$ cat src/rtl/uart_rx_msg_assembler_if.sv
// Byte-stream input and assembled-message output bundle of the UART RX message assembler.
// The slave modport is the assembler, the master modport is whatever drives it.
interface uart_rx_msg_assembler_if #(
   parameter int N     = 8,
   parameter int M     = 128,
   parameter int CNT_W = 5
);
   logic             rx_valid;
   logic [N-1:0]     rx_data;
   logic             rx_ferr;
   logic             msg_ack;
   logic [M-1:0]     data;
   logic             msg_valid;
   logic [CNT_W-1:0] byte_cnt;
   logic [1:0]       state;
   logic             overrun;
   logic             frame_err;
   logic             timeout;

   modport slave (
      input  rx_valid, rx_data, rx_ferr, msg_ack,
      output data, msg_valid, byte_cnt, state, overrun, frame_err, timeout
   );

   modport master (
      output rx_valid, rx_data, rx_ferr, msg_ack,
      input  data, msg_valid, byte_cnt, state, overrun, frame_err, timeout
   );
endinterface

$ cat src/rtl/uart_rx_msg_assembler.sv
// Packs UART RX bytes MSB-first into an M-bit message held behind a valid/ack buffer,
// resynchronising message boundaries on framing errors and inter-byte timeouts.
module uart_rx_msg_assembler #(
   parameter int N       = 8,
   parameter int M       = 128,
   parameter int CNT_W   = 5,
   parameter int TIMEOUT = 200000,
   parameter int TW      = 18
) (
   input  logic                  clk,
   input  logic                  reset,
   uart_rx_msg_assembler_if.slave bus
);
   localparam int BYTES = M / N;
   localparam int SH_W  = M - N;

   typedef enum logic [1:0] {
      IDLE    = 2'd0,
      COLLECT = 2'd1
   } state_e;

   state_e           state_q, state_d;
   logic [SH_W-1:0]  sh_q, sh_d;
   logic [CNT_W-1:0] byte_cnt_q, byte_cnt_d;
   logic [TW-1:0]    timer_q, timer_d;
   logic [M-1:0]     data_q, data_d;
   logic             msg_valid_q, msg_valid_d;
   logic             overrun_q, overrun_d;
   logic             frame_err_q, frame_err_d;
   logic             timeout_q, timeout_d;

   logic accept, ferr, last, buf_free;

   assign accept   = bus.rx_valid & ~bus.rx_ferr;
   assign ferr     = bus.rx_valid & bus.rx_ferr;
   assign last     = accept && (byte_cnt_q == CNT_W'(BYTES - 1));
   assign buf_free = ~msg_valid_q | bus.msg_ack;

   always_comb begin
      state_d     = state_q;
      sh_d        = sh_q;
      byte_cnt_d  = byte_cnt_q;
      timer_d     = timer_q;
      data_d      = data_q;
      msg_valid_d = msg_valid_q;
      overrun_d   = overrun_q;
      frame_err_d = 1'b0;
      timeout_d   = 1'b0;

      // A load on this same edge below overrides the clear.
      if (msg_valid_q && bus.msg_ack) msg_valid_d = 1'b0;

      if (state_q != IDLE && state_q != COLLECT) begin
         state_d    = IDLE;
         byte_cnt_d = '0;
         timer_d    = '0;
      end else if (ferr) begin
         frame_err_d = 1'b1;
         byte_cnt_d  = '0;
         timer_d     = '0;
         state_d     = IDLE;
      end else if (accept) begin
         sh_d    = SH_W'({sh_q, bus.rx_data});
         timer_d = '0;
         if (last) begin
            byte_cnt_d = '0;
            state_d    = IDLE;
            if (buf_free) begin
               data_d      = {sh_q, bus.rx_data};
               msg_valid_d = 1'b1;
            end else begin
               overrun_d = 1'b1;
            end
         end else begin
            byte_cnt_d = byte_cnt_q + CNT_W'(1);
            state_d    = COLLECT;
         end
      end else if (state_q == COLLECT) begin
         if (timer_q == TW'(TIMEOUT - 1)) begin
            byte_cnt_d = '0;
            timer_d    = '0;
            state_d    = IDLE;
            timeout_d  = 1'b1;
         end else begin
            timer_d = timer_q + TW'(1);
         end
      end else begin
         timer_d = '0;
      end
   end

   always_ff @(posedge clk or posedge reset) begin
      if (reset) begin
         state_q     <= IDLE;
         sh_q        <= '0;
         byte_cnt_q  <= '0;
         timer_q     <= '0;
         data_q      <= '0;
         msg_valid_q <= 1'b0;
         overrun_q   <= 1'b0;
         frame_err_q <= 1'b0;
         timeout_q   <= 1'b0;
      end else begin
         state_q     <= state_d;
         sh_q        <= sh_d;
         byte_cnt_q  <= byte_cnt_d;
         timer_q     <= timer_d;
         data_q      <= data_d;
         msg_valid_q <= msg_valid_d;
         overrun_q   <= overrun_d;
         frame_err_q <= frame_err_d;
         timeout_q   <= timeout_d;
      end
   end

   assign bus.data      = data_q;
   assign bus.msg_valid = msg_valid_q;
   assign bus.byte_cnt  = byte_cnt_q;
   assign bus.state     = state_q;
   assign bus.overrun   = overrun_q;
   assign bus.frame_err = frame_err_q;
   assign bus.timeout   = timeout_q;
endmodule

$ cat src/flat_wrapper.sv
// flat-port wrapper written by rule: the top's interface ports become plain ports
module uart_rx_msg_assembler_flat 
#(
   parameter int N       = 8,
   parameter int M       = 128,
   parameter int CNT_W   = 5,
   parameter int TIMEOUT = 200000,
   parameter int TW      = 18
)
  (clk, reset, bus_rx_valid, bus_rx_data, bus_rx_ferr, bus_msg_ack, bus_data, bus_msg_valid, bus_byte_cnt, bus_state, bus_overrun, bus_frame_err, bus_timeout);
  uart_rx_msg_assembler_if #(.N(N), .M(M), .CNT_W(CNT_W)) bus_i ();
  input  logic clk;
  input  logic reset;
  input wire logic [$bits(bus_i.rx_valid)-1:0] bus_rx_valid;
  input wire logic [$bits(bus_i.rx_data)-1:0] bus_rx_data;
  input wire logic [$bits(bus_i.rx_ferr)-1:0] bus_rx_ferr;
  input wire logic [$bits(bus_i.msg_ack)-1:0] bus_msg_ack;
  output wire logic [$bits(bus_i.data)-1:0] bus_data;
  output wire logic [$bits(bus_i.msg_valid)-1:0] bus_msg_valid;
  output wire logic [$bits(bus_i.byte_cnt)-1:0] bus_byte_cnt;
  output wire logic [$bits(bus_i.state)-1:0] bus_state;
  output wire logic [$bits(bus_i.overrun)-1:0] bus_overrun;
  output wire logic [$bits(bus_i.frame_err)-1:0] bus_frame_err;
  output wire logic [$bits(bus_i.timeout)-1:0] bus_timeout;
  assign bus_i.rx_valid = bus_rx_valid;
  assign bus_i.rx_data = bus_rx_data;
  assign bus_i.rx_ferr = bus_rx_ferr;
  assign bus_i.msg_ack = bus_msg_ack;
  assign bus_data = bus_i.data;
  assign bus_msg_valid = bus_i.msg_valid;
  assign bus_byte_cnt = bus_i.byte_cnt;
  assign bus_state = bus_i.state;
  assign bus_overrun = bus_i.overrun;
  assign bus_frame_err = bus_i.frame_err;
  assign bus_timeout = bus_i.timeout;
  uart_rx_msg_assembler #(.N(N), .M(M), .CNT_W(CNT_W), .TIMEOUT(TIMEOUT), .TW(TW)) u_core (.clk(clk), .reset(reset), .bus(bus_i));
endmodule
$ cat config.mk
export PLATFORM = asap7
export DESIGN_NAME = uart_rx_msg_assembler_flat
export DESIGN_NICKNAME = d
export VERILOG_FILES = /design/src/rtl/uart_rx_msg_assembler_if.sv /design/src/rtl/uart_rx_msg_assembler.sv /design/src/flat_wrapper.sv
export SDC_FILE = /design/constraint.sdc
export NUM_CORES = 1
export LEC_CHECK = 0
export BUFFER_PORTS_ARGS = -buffer_cell BUFx2_ASAP7_75t_R
export CAP_MARGIN = 15
export CORE_UTILIZATION = 53
export CORNER = TC
export DETAILED_ROUTE_END_ITERATION = 8
export PLACE_DENSITY = 0.78
export SLEW_MARGIN = 20
export SYNTH_ARGS = -nofsm -noshare
export SYNTH_HDL_FRONTEND = slang
export SYNTH_SLANG_ARGS = --single-unit
$ cat constraint.sdc
# times in ps, capacitances in fF
create_clock -name clk -period 980 [get_ports clk]
set_clock_uncertainty 10 [all_clocks]
set_input_delay 196 -clock clk [delete_from_list [all_inputs] [get_ports clk]]
set_output_delay 196 -clock clk [all_outputs]
set_load 5 [all_outputs]
$ cat asap7_excerpts/config.mk
# Some lines of asap7/config.mk
# A value set with ?= is a default, which the design's own settings replace.
export DONT_USE_CELLS          = *x1p*_ASAP7* *xp*_ASAP7*
export DONT_USE_CELLS          += SDF* ICG*
export IO_PLACER_H             ?= M4
export IO_PLACER_V             ?= M5
export PLACE_DENSITY ?= 0.60
export MIN_ROUTING_LAYER       ?= M2
export MIN_CLK_ROUTING_LAYER   ?= M4
export MAX_ROUTING_LAYER       ?= M7
$ cat asap7_excerpts/tech.lef
# Some lines of asap7/lef/asap7_tech_1x_201209.lef
LAYER M1
  TYPE ROUTING ;
  DIRECTION VERTICAL ;
  PITCH 0.036 ;
  WIDTH 0.018 ;
END M1
LAYER M2
  TYPE ROUTING ;
  DIRECTION HORIZONTAL ;
  WIDTH 0.018 ;
  PITCH 0.045 0.036 ;
END M2
LAYER M3
  TYPE ROUTING ;
  DIRECTION VERTICAL ;
  PITCH 0.036 ;
  WIDTH 0.018 ;
END M3
LAYER M4
  TYPE ROUTING ;
  DIRECTION HORIZONTAL ;
  PITCH 0.048 ;
  WIDTH 0.024 ;
END M4
LAYER M5
  TYPE ROUTING ;
  DIRECTION VERTICAL ;
  PITCH 0.048 ;
  WIDTH 0.024 ;
END M5
LAYER M6
  TYPE ROUTING ;
  DIRECTION HORIZONTAL ;
  PITCH 0.064 ;
  WIDTH 0.032 ;
END M6
LAYER M7
  TYPE ROUTING ;
  DIRECTION VERTICAL ;
  PITCH 0.064 ;
  WIDTH 0.032 ;
  TYPE ROUTING ;
  DIRECTION VERTICAL ;
END M7
# Some lines of asap7/lef/asap7sc7p5t_28_R_1x_220121a.lef
SITE asap7sc7p5t
  CLASS CORE ;
  SIZE 0.054 BY 0.270 ;
END asap7sc7p5t
$ cat asap7_excerpts/setRC.tcl
# Some lines of asap7/setRC.tcl
# kohm/um and fF/um, for estimates until the routed wires are extracted.
set_layer_rc -layer M2 -resistance 4.62311E-02 -capacitance 1.84542E-01
set_layer_rc -layer M3 -resistance 3.63251E-02 -capacitance 1.53955E-01
set_layer_rc -layer M4 -resistance 2.03083E-02 -capacitance 1.89434E-01
set_layer_rc -layer M5 -resistance 1.93005E-02 -capacitance 1.71593E-01
set_layer_rc -layer M6 -resistance 1.18619E-02 -capacitance 1.76146E-01
set_layer_rc -layer M7 -resistance 1.25311E-02 -capacitance 1.47030E-01
set_wire_rc -signal -resistance 3.23151E-02 -capacitance 1.73323E-01
set_wire_rc -clock -resistance 5.13971E-02 -capacitance 1.44549E-01
$ cat asap7_excerpts/cells.lib
/* Excerpt of the cell library that the flow read, with its values unchanged. It holds, for a
   selection of cell families, the type with the most total area after synthesis of run 1. It also
   covers part of the worst setup path after layout of run 1. Delay tables are given for some arcs
   of that path, cut to the rows and columns near its slews and loads. All files have the units and
   conditions of the first. Everything else is left out. */
/* asap7/lib/NLDM/asap7sc7p5t_AO_RVT_TT_nldm_211120.lib.gz */
library (asap7sc7p5t_AO_RVT_TT_nldm_211120) {
  delay_model : table_lookup;
  capacitive_load_unit (1,ff);
  leakage_power_unit : "1pW";
  time_unit : "1ps";
  voltage_unit : "1V";
  input_threshold_pct_fall : 50;
  input_threshold_pct_rise : 50;
  nom_temperature : 25;
  nom_voltage : 0.7;
  output_threshold_pct_fall : 50;
  output_threshold_pct_rise : 50;
  slew_lower_threshold_pct_fall : 10;
  slew_lower_threshold_pct_rise : 10;
  slew_upper_threshold_pct_fall : 90;
  slew_upper_threshold_pct_rise : 90;
  operating_conditions (PVT_0P7V_25C) {
    process : 1;
    temperature : 25;
    voltage : 0.7;
  }
  lu_table_template (delay_template_7x7_x1) {
    variable_1 : input_net_transition;
    variable_2 : total_output_net_capacitance;
  }
  cell (AOI21x1_ASAP7_75t_R) {
    area : 0.11664;
    leakage_power () {
      value : 126.959;
    }
    pin (Y) {
      direction : output;
      function : "(!A1 * !B) + (!A2 * !B)";
      timing () {
        related_pin : "A2";
        timing_sense : negative_unate;
        timing_type : combinational;
        cell_rise (delay_template_7x7_x1) {
          index_1 ("80, 160, 320");
          index_2 ("0.36, 0.72, 1.44");
          values ( \
            "20.0445, 22.7222, 27.3163", \
            "26.1347, 29.6034, 35.6474", \
            "35.3782, 39.8761, 47.9934" \
          );
        }
      }
    }
    pin (A1) {
      direction : input;
      capacitance : 1.11252;
    }
    pin (A2) {
      direction : input;
      capacitance : 0.963289;
    }
    pin (B) {
      direction : input;
      capacitance : 1.13437;
    }
  }
}
/* asap7/lib/NLDM/asap7sc7p5t_INVBUF_RVT_TT_nldm_220122.lib.gz */
library (asap7sc7p5t_INVBUF_RVT_TT_nldm_211120) {
  lu_table_template (delay_template_7x7_x1) {
    variable_1 : input_net_transition;
    variable_2 : total_output_net_capacitance;
  }
  cell (BUFx10_ASAP7_75t_R) {
    area : 0.20412;
    pin (Y) {
      direction : output;
      function : "A";
      timing () {
        related_pin : "A";
        timing_sense : positive_unate;
        timing_type : combinational;
        cell_fall (delay_template_7x7_x1) {
          index_1 ("40, 80, 160");
          index_2 ("92.16, 184.32, 368.64");
          values ( \
            "66.3514, 97.2964, 159.043", \
            "77.7196, 108.656, 170.195", \
            "93.6286, 124.613, 186.242" \
          );
        }
      }
    }
    pin (A) {
      direction : input;
      capacitance : 1.20694;
    }
  }
  cell (BUFx2_ASAP7_75t_R) {
    area : 0.0729;
    leakage_power () {
      value : 136.426;
    }
    pin (Y) {
      direction : output;
      function : "A";
      timing () {
        related_pin : "A";
        timing_sense : positive_unate;
        timing_type : combinational;
        cell_fall (delay_template_7x7_x1) {
          index_1 ("5, 10, 20");
          index_2 ("1.44, 2.88, 5.76");
          values ( \
            "18.469, 21.5177, 26.7805", \
            "20.1543, 23.2247, 28.4881", \
            "23.8343, 26.8191, 32.0155" \
          );
        }
      }
    }
    pin (A) {
      direction : input;
      capacitance : 0.534279;
    }
  }
  cell (INVx1_ASAP7_75t_R) {
    area : 0.04374;
    leakage_power () {
      value : 51.1588;
    }
    pin (Y) {
      direction : output;
      function : "!A";
    }
    pin (A) {
      direction : input;
      capacitance : 0.619928;
    }
  }
  cell (INVx3_ASAP7_75t_R) {
    area : 0.0729;
    pin (Y) {
      direction : output;
      function : "!A";
      timing () {
        related_pin : "A";
        timing_sense : negative_unate;
        timing_type : combinational;
        cell_rise (delay_template_7x7_x1) {
          index_1 ("5, 10, 20, 40");
          index_2 ("23.04, 46.08");
          values ( \
            "34.3457, 64.7798", \
            "36.239, 66.6244", \
            "39.9343, 70.3694", \
            "47.6313, 77.7937" \
          );
        }
      }
    }
    pin (A) {
      direction : input;
      capacitance : 1.76686;
    }
  }
}
/* asap7/lib/NLDM/asap7sc7p5t_SEQ_RVT_TT_nldm_220123.lib */
library (asap7sc7p5t_SEQ_RVT_TT_nldm_220123) {
  cell (DFFASRHQNx1_ASAP7_75t_R) {
    area : 0.37908;
    leakage_power () {
      value : 288.555;
    }
    pin (QN) {
      direction : output;
      function : "IQN";
    }
    pin (CLK) {
      direction : input;
      capacitance : 0.462899;
    }
    pin (D) {
      direction : input;
      capacitance : 0.561679;
    }
    pin (RESETN) {
      direction : input;
      capacitance : 0.73979;
    }
    pin (SETN) {
      direction : input;
      capacitance : 1.07945;
    }
    ff (IQN,IQNN) {
      clear : "!SETN";
      clocked_on : "CLK";
      next_state : "!D";
      preset : "!RESETN";
    }
  }
}
/* asap7/lib/NLDM/asap7sc7p5t_SIMPLE_RVT_TT_nldm_211120.lib.gz */
library (asap7sc7p5t_SIMPLE_RVT_TT_nldm_211120) {
  lu_table_template (delay_template_7x7_x1) {
    variable_1 : input_net_transition;
    variable_2 : total_output_net_capacitance;
  }
  cell (AND3x1_ASAP7_75t_R) {
    area : 0.08748;
    leakage_power () {
      value : 100.76;
    }
    pin (Y) {
      direction : output;
      function : "(A * B * C)";
    }
    pin (A) {
      direction : input;
      capacitance : 0.589755;
    }
    pin (B) {
      direction : input;
      capacitance : 0.553015;
    }
    pin (C) {
      direction : input;
      capacitance : 0.55229;
    }
  }
  cell (AND5x1_ASAP7_75t_R) {
    area : 0.11664;
    pin (Y) {
      direction : output;
      function : "(A * B * C * D * E)";
      timing () {
        related_pin : "D";
        timing_sense : positive_unate;
        timing_type : combinational;
        cell_rise (delay_template_7x7_x1) {
          index_1 ("80, 160");
          index_2 ("5.76, 11.52");
          values ( \
            "71.088, 94.7693", \
            "78.4799, 102.29" \
          );
        }
      }
    }
    pin (A) {
      direction : input;
      capacitance : 0.515454;
    }
    pin (B) {
      direction : input;
      capacitance : 0.467662;
    }
    pin (C) {
      direction : input;
      capacitance : 0.466734;
    }
    pin (D) {
      direction : input;
      capacitance : 0.468173;
    }
    pin (E) {
      direction : input;
      capacitance : 0.505024;
    }
  }
  cell (NAND2x1_ASAP7_75t_R) {
    area : 0.08748;
    pin (Y) {
      direction : output;
      function : "(!A) + (!B)";
      timing () {
        related_pin : "B";
        timing_sense : negative_unate;
        timing_type : combinational;
        cell_fall (delay_template_7x7_x1) {
          index_1 ("10, 20, 40");
          index_2 ("5.76, 11.52");
          values ( \
            "22.6994, 39.1016", \
            "25.9856, 42.3784", \
            "32.7547, 49.335" \
          );
        }
      }
    }
    pin (A) {
      direction : input;
      capacitance : 0.990183;
    }
    pin (B) {
      direction : input;
      capacitance : 0.990331;
    }
  }
}
---- Use of the excerpt's cells after synthesis of run 1 ----
cells by type
  library cell                   count  total area (sq um)
  DFFASRHQNx1                    276    104.626
  AOI21x1                        232    27.060
  AND3x1                         249    21.783
  INVx1                          149    6.517
  BUFx2                          69     5.030
  NAND2x1                        21     1.837
  AND5x1                         1      0.117
  types not in the excerpt (24)  101    10.585
  total                          1098   177.555

---- Cell delays on the worst setup path of the routed design of run 1 ----
Loads are pin plus wire capacitance. Wire resistance can move a delay away from a plain table lookup.
start of the path
  path kind ............................... input-to-reg
  arrival at the input port ............... 196.0 ps
arcs
  library cell  pins   edge in and out  input wire delay (ps)  slew at the input (ps)  load capacitance (fF)  arc delay (ps)  output arrival (ps)
  BUFx2         A->Y   fall->fall       0.0                    0.1                     2.60                   19.2            215.2
  INVx3         A->Y   fall->rise       0.2                    13.7                    39.99                  46.0            261.5
  AND5x1        D->Y   rise->rise       2.7                    135.9                   2.24                   61.7            325.9
  NAND2x1       B->Y   rise->fall       0.1                    30.9                    7.95                   35.5            361.4
  BUFx10        A->Y   fall->fall       0.5                    78.2                    134.42                 58.5            420.5
  AOI21x1       A2->Y  fall->rise       68.1                   229.4                   0.76                   34.5            523.0
at the end point
  data arrival time ....................... 523.1 ps
  data required time ...................... 1043.0 ps
  path slack .............................. 519.9 ps

==> flow_summary.json, run 1 <==
{
  "worst_setup_path_start_kind": "primary input",
  "crit_type": "primary input to register",
  "nets": 1495,
  "clock_latency_ps": 103,
  "power_density_nw_per_um2": 3220,
  "ys_seq_area_share_pct": 58.9,
  "grt_first_pass_wirelength_um": 5480,
  "grt_pass1_vias": 10400,
  "crit_chain": "BUFx2 > INVx3 > AND5x1 > NAND2x1 > BUFx10 > AOI21x1",
  "cp_max_fo": 119,
  "hold_viol": 0,
  "fin_worst_hold_slack_ps": 45.6,
  "coreArea_um2": 330,
  "ys_types": 31,
  "ir_drop_mv": 1.08,
  "ys_ff_latch": 276,
  "period_share_pct": 47.0,
  "worst_pin_slew_ps": 247,
  "r2r_cells": 4,
  "clock.fmax_mhz": 2170,
  "dp.cells": 1581,
  "cts_made_buffers": 31,
  "cp_top_family": "buffers and inverters",
  "cts_max_level": 1,
  "period_minus_slack_ps": 460,
  "slowest_delay_ps": 62,
  "slowest_stage": "AND5x1",
  "grt_max_degree": 176,
  "crit_cells": 6,
  "via_per_inst": 7.14,
  "io_buffer_count": 150,
  "pin_count": 152,
  "grt_usage_pct": 9.91,
  "dp_hpwl_um": 2180,
  "grt_util_m2_pct": 25.3,
  "synth-warning-count": 1,
  "crit_arrival_ps": 523,
  "netlist_area_um2": 178,
  "area_growth_pct": 16.8,
  "clk_pin_slew_worst_paths_ps": 15,
  "endpoint_kind": "register",
  "leakage_nw": 163,
  "antenna_cells": 0,
  "cts.path.max_buffers": 3,
  "relSlewSlack_pct": 22.8,
  "totalWireLength_um": 3400,
  "min_path_cells": 1,
  "hp-class": "register to register",
  "place.gp.congestion": 0.546,
  "busiest_layer": "M2",
  "status": "complete, no violations",
  "synth_top_cell_by_area": "DFFASRHQNx1",
  "grt.overflow.total": 0,
  "cts_sinks": 276,
  "drv_slew": 0,
  "cts_setup_buffers": 0,
  "ctsResizeCount": 0,
  "num_rows": 67,
  "drv_cap": 0,
  "setup_viol": 0,
  "cts_tree": "built",
  "drive_gt1_share_pct": 16.7,
  "use_m3_pct": 18.9,
  "wire_per_inst_um": 2.08,
  "clockRootBuffer": "BUFx4",
  "die_area_um2": 412,
  "m4_usage_pct": 3.13,
  "drt_first_pass_iters": 4,
  "cp_data_required_time_ps": 1043,
  "avgSynthCellArea_um2": 0.162,
  "rsz0062_at_grt": "false",
  "synthTopCellsByArea": "DFFASRHQNx1 59%, AOI21x1 15%, AND3x1 12%",
  "syn_inst": 1098,
  "die-width_um": 20.3,
  "start_util_pct": 53.8,
  "vias": 11700,
  "drc": 0,
  "final_cells": 1633,
  "fin_tns_setup_ps": 0,
  "yosysTopAreaCellShare_pct": 58.9,
  "crit_buf_inv": 3,
  "die_h_um": 20.3,
  "cts_hold_buf": 0,
  "final_antenna_net_count": 0,
  "drt-initial-drc-count": 350
}
-- flip-flops by register name (all words and copies together), names as in the netlist --
register	cells
u_core.sh_q	120
u_core.bus.frame_err	1
u_core.timer_q	18
u_core.bus.timeout	1
u_core.bus.state	1
u_core.bus.data	128
u_core.bus.overrun	1
u_core.bus.byte_cnt	5
u_core.bus.msg_valid	1
-- worst reg2reg max path, delay by kind of cell, from the launching register on --
kind	cells	stage delay [ps]
AO/OA/AOI/OAI	1	95
buffers and inverters	1	64
flip-flops	1	61
AND/OR/NAND/NOR	2	169
-- worst paths after layout --
check,from,end,slack [ps]
worst max-delay path,bus_rx_ferr,u_core.bus.data[111],520
worst min-delay path,u_core.bus.overrun,u_core.bus.overrun,46
worst max register to register,u_core.bus.msg_valid,u_core.bus.data[111],570
worst min register to register,u_core.bus.overrun,u_core.bus.overrun,46
max in group asynchronous,reset,u_core.bus.data[6],624
min in group asynchronous,reset,u_core.bus.data[59],102
-- cells in the mapped netlist, drive strengths merged --
master,number
AO31,3
OR2,3
OA211,3
XNOR2,1
OR5,3
TIELO,1
NOR2,3
TIEHI,1
XOR2,1
AND3,249
AO221,2
AO21,13
DFFASRHQN,276
NOR3,2
AND4,1
NAND3,1
NAND2,21
AO32,1
OA31,1
OAI21,4
OR3,10
INV,149
OA21,19
AND2,6
OR4,7
AOI21,232
BUF,84
AND5,1
-- power breakdown --
part	switching (W)	internal (W)
clock network	0.000111	0.000137
registers	0.0000334	0.000327
logic	0.0000376	0.0000214
total	0.000182	0.000485
-- layout by cell type, fill, tap and decap left out, types with 3 or more instances in the layout --
cell,Yosys,final
AO21x1,12,12
BUFx2,69,160
OR5x1,3,3
INVx1,149,147
BUFx3,14,5
OR3x1,10,10
OR4x1,7,7
DFFASRHQNx1,276,276
BUFx4,0,3
OR2x2,3,3
AOI21x1,232,232
OAI21x1,4,4
AND2x2,6,6
NOR2x1,3,3
AO31x2,3,3
OA211x2,3,3
NAND2x1,21,21
BUFx10,0,3
TIEHIx1,1,276
BUFx8,0,35
AND3x1,249,249
OA21x2,19,19
-- per-layer routing --
metal  part of all wire [%]  wire [um]
M2                       37       1260
M5                      2.7         92
M6                        0          0
M7                        0          0
M3                       48       1630
M4                       12        417
-- area by class of cell --
type | instances | area, um2
Multi-Input combinational cell | 587 | 59.9
Fill cell | 1700 | 123
Tie cell | 277 | 12.1
Clock inverter | 1 | 0.117
Sequential cell | 276 | 105
Clock buffer | 49 | 7.23
Inverter | 149 | 6.59
Tap cell | 134 | 3.91
Timing Repair Buffer | 160 | 12.9
-- kinds of logic after synthesis --
kind of cell              count (synthesis)  synth area share, %
AOI/OAI and AO/OA                       278                 18.2
xor gates and xnor gates                  2                0.181
buffers and inverters                   233                 7.28
DFF                                     276                 58.9
other                                     2               0.0493
and+or+nand+nor                         307                 15.4
-- metrics by stage --
stage                     total power (W)  area [um2]  utilization [%]  worst slack, ps
after floorplan                  0.000419         190                -             11.0
after global placement           0.000424         199             60.3              439
after detailed placement         0.000425         199             60.3              440
after CTS                        0.000667         207             62.6              527
after global routing             0.000686         207             62.8              520
final                            0.000667         207             62.8              520
(Power assumes the default switching activity.)
==> inputs of run 2 (changes only) <==
Clock period 980 ps to 380 ps, I/O delays scaled along.
==> run 2 against run 1 <==
- the flow now finishes with violations (negative setup slack)
- combinational power increased to 2.6 times the previous value
- critical path depth decreased by 1
- utilization rose by 0.71 points
- critical endpoint is now u_core.bus.overrun
==> flow_summary.json, run 2 (synthesis results as in run 1) <==
{
  "final_antenna_net_count": 0,
  "io_buffer_count": 150,
  "setup_viol": 2,
  "clock_latency_ps": 93,
  "m3WireLength_um": 1700,
  "ir_drop_mv": 2.47,
  "p_clk_share_pct": 38.8,
  "cts_setup_buffers": 0,
  "die_area_um2": 412,
  "drt-initial-drc-count": 364,
  "power_density_nw_per_um2": 8460,
  "drt_first_pass_iters": 6,
  "grt_usage_pct": 10.0,
  "coreArea_um2": 330,
  "cts_made_buffers": 34,
  "rsz0062_at_grt": "false",
  "fin_worst_hold_slack_ps": 2.36,
  "cts_max_level": 2,
  "worst_setup_path_start_kind": "register",
  "cp_max_fo": 129,
  "drc": 0,
  "status": "complete, but fails checks",
  "largest_reg_flops": 128,
  "leakage_nw": 166,
  "area_growth_pct": 18.1,
  "num_rows": 67,
  "drive_gt1_share_pct": 18.0,
  "wire_per_inst_um": 2.08,
  "totalWireLength_um": 3450,
  "pwr-share-seq_pct": 52.5,
  "hold_viol": 0,
  "crit_arrival_ps": 444,
  "layout_setup_ws_ps": -3.79,
  "violations": "negative setup slack",
  "worst_pin_slew_ps": 316,
  "period_share_pct": 101,
  "dp_hpwl_um": 2250,
  "pwr-share-comb_pct": 8.7,
  "grt.overflow.total": 0,
  "clk_pin_slew_worst_paths_ps": 15,
  "clockRootBuffer": "BUFx4",
  "place.gp.congestion": 0.554,
  "die_h_um": 20.3,
  "period_minus_slack_ps": 384,
  "endpoint_kind": "register",
  "final_core_util_pct": 63.5,
  "vias": 11800,
  "grt_max_degree": 130,
  "m2_length_um": 1240,
  "post-place-ws_ps": 62.3,
  "via_per_inst": 7.15,
  "m4WireLength_um": 427,
  "pin_count": 152,
  "grt_first_pass_wirelength_um": 5470,
  "die-width_um": 20.3,
  "hp-class": "primary input to asynchronous set/reset pin",
  "switchingPower_w": 0.000477,
  "start_util_pct": 53.8,
  "cp_data_required_time_ps": 440,
  "drv_cap": 0,
  "sw_frac_of_total_pct": 26.9,
  "cts_tree": "built",
  "antenna_cells": 0,
  "cts.path.max_buffers": 3,
  "p_int_w": 0.00130,
  "nets": 1517,
  "crit_type": "register to register",
  "cts_sinks": 276,
  "grt_pass1_vias": 10600,
  "final_cell_mix": "276 x DFFASRHQNx1, 276 x TIEHIx1, 249 x AND3x1",
  "drv_slew": 0,
  "relSlewSlack_pct": 1.31,
  "clock.fmax_mhz": 2610
}
-- run 2: cell types whose count changed in the layout (fill, tap and decap cells not counted), moves of 2 or more --
cell / previous run / this run
BUFx4: 3 / 5
BUFx3: 5 / 10
BUFx2: 160 / 169
BUFx6f: 1 / 6
BUFx8: 35 / 38
-- run 2: path summary, 6_finish.rpt --
path	slack (ps)	cells past startpoint	end	start
worst max register to register	-4	5	u_core.bus.overrun	u_core.bus.byte_cnt[0]
worst max-delay path	-4	5	u_core.bus.overrun	u_core.bus.byte_cnt[0]
worst min-delay path	2	3	u_core.sh_q[72]	reset
max in group asynchronous	231	4	u_core.bus.data[28]	reset
worst min register to register	47	1	u_core.sh_q[115]	u_core.sh_q[115]
min in group clk	9	3	u_core.bus.msg_valid	bus_msg_ack
-- run 2: cell type report --
class,instances,area [um2]
tie cells,277,12.1
clock buffers,54,8.09
multi-input cells,587,59.9
inverters,149,6.65
flip-flops and latches,276,105
well taps,134,3.91
clock inverters,1,0.0729
fillers,1728,120
repair buffers,179,14.4
-- run 2: stage by stage --
| step | TNS [ps] | instance area (um2) | power [W] | std cells |
|---|---|---|---|---|
| 6_report | -6.48 | 210 | 0.00177 | 1657 |
| 5_1_grt | 0 | 210 | 0.00182 | 1657 |
| 4_1_cts | 0 | 209 | 0.00177 | 1656 |
| 3_5_place_dp | 0 | 200 | 0.00110 | 1591 |
| 3_3_place_gp | 0 | 200 | 0.00109 | 1591 |
| 2_1_floorplan | 0 | 190 | 0.00107 | 1373 |
-- run 2: metal layers --
layer | share of wire [%] | vias up | global-route usage, %
M7 | 0 | - | 0
M6 | 0 | 0 | 0
M5 | 2.4 | 0 | 1.79
M4 | 12 | 104 | 3.00
M3 | 49 | 892 | 19.6
M2 | 36 | 6661 | 25.0
M1 | - | 4192 | -
-- run 2: worst max-delay path, cell delays in order, from the launching register on --
cell and delay [ps]:
DFFASRHQNx1 77, NOR3x1 22, AND5x1 53, BUFx10 37, INVx1 49, OAI21x1 22
-- run 2: power groups by stage --
stage / clock network (W) / registers [W] / logic, W
6_report: 0.000689 / 0.000931 / 0.000154
5_1_grt: 0.000719 / 0.000935 / 0.000164
4_1_cts: 0.000692 / 0.000930 / 0.000151
3_5_place_dp: 0 / 0.000948 / 0.000149
3_3_place_gp: 0 / 0.000946 / 0.000147
2_1_floorplan: 0 / 0.000933 / 0.000135
-- run 2: what timing repair did --
| item | 4_1_cts | 5_1_grt |
|---|---|---|
| hold endpoints to repair | 64 | 0 |
| resized for setup | 0 | 0 |
| hold buffers | 10 | 0 |
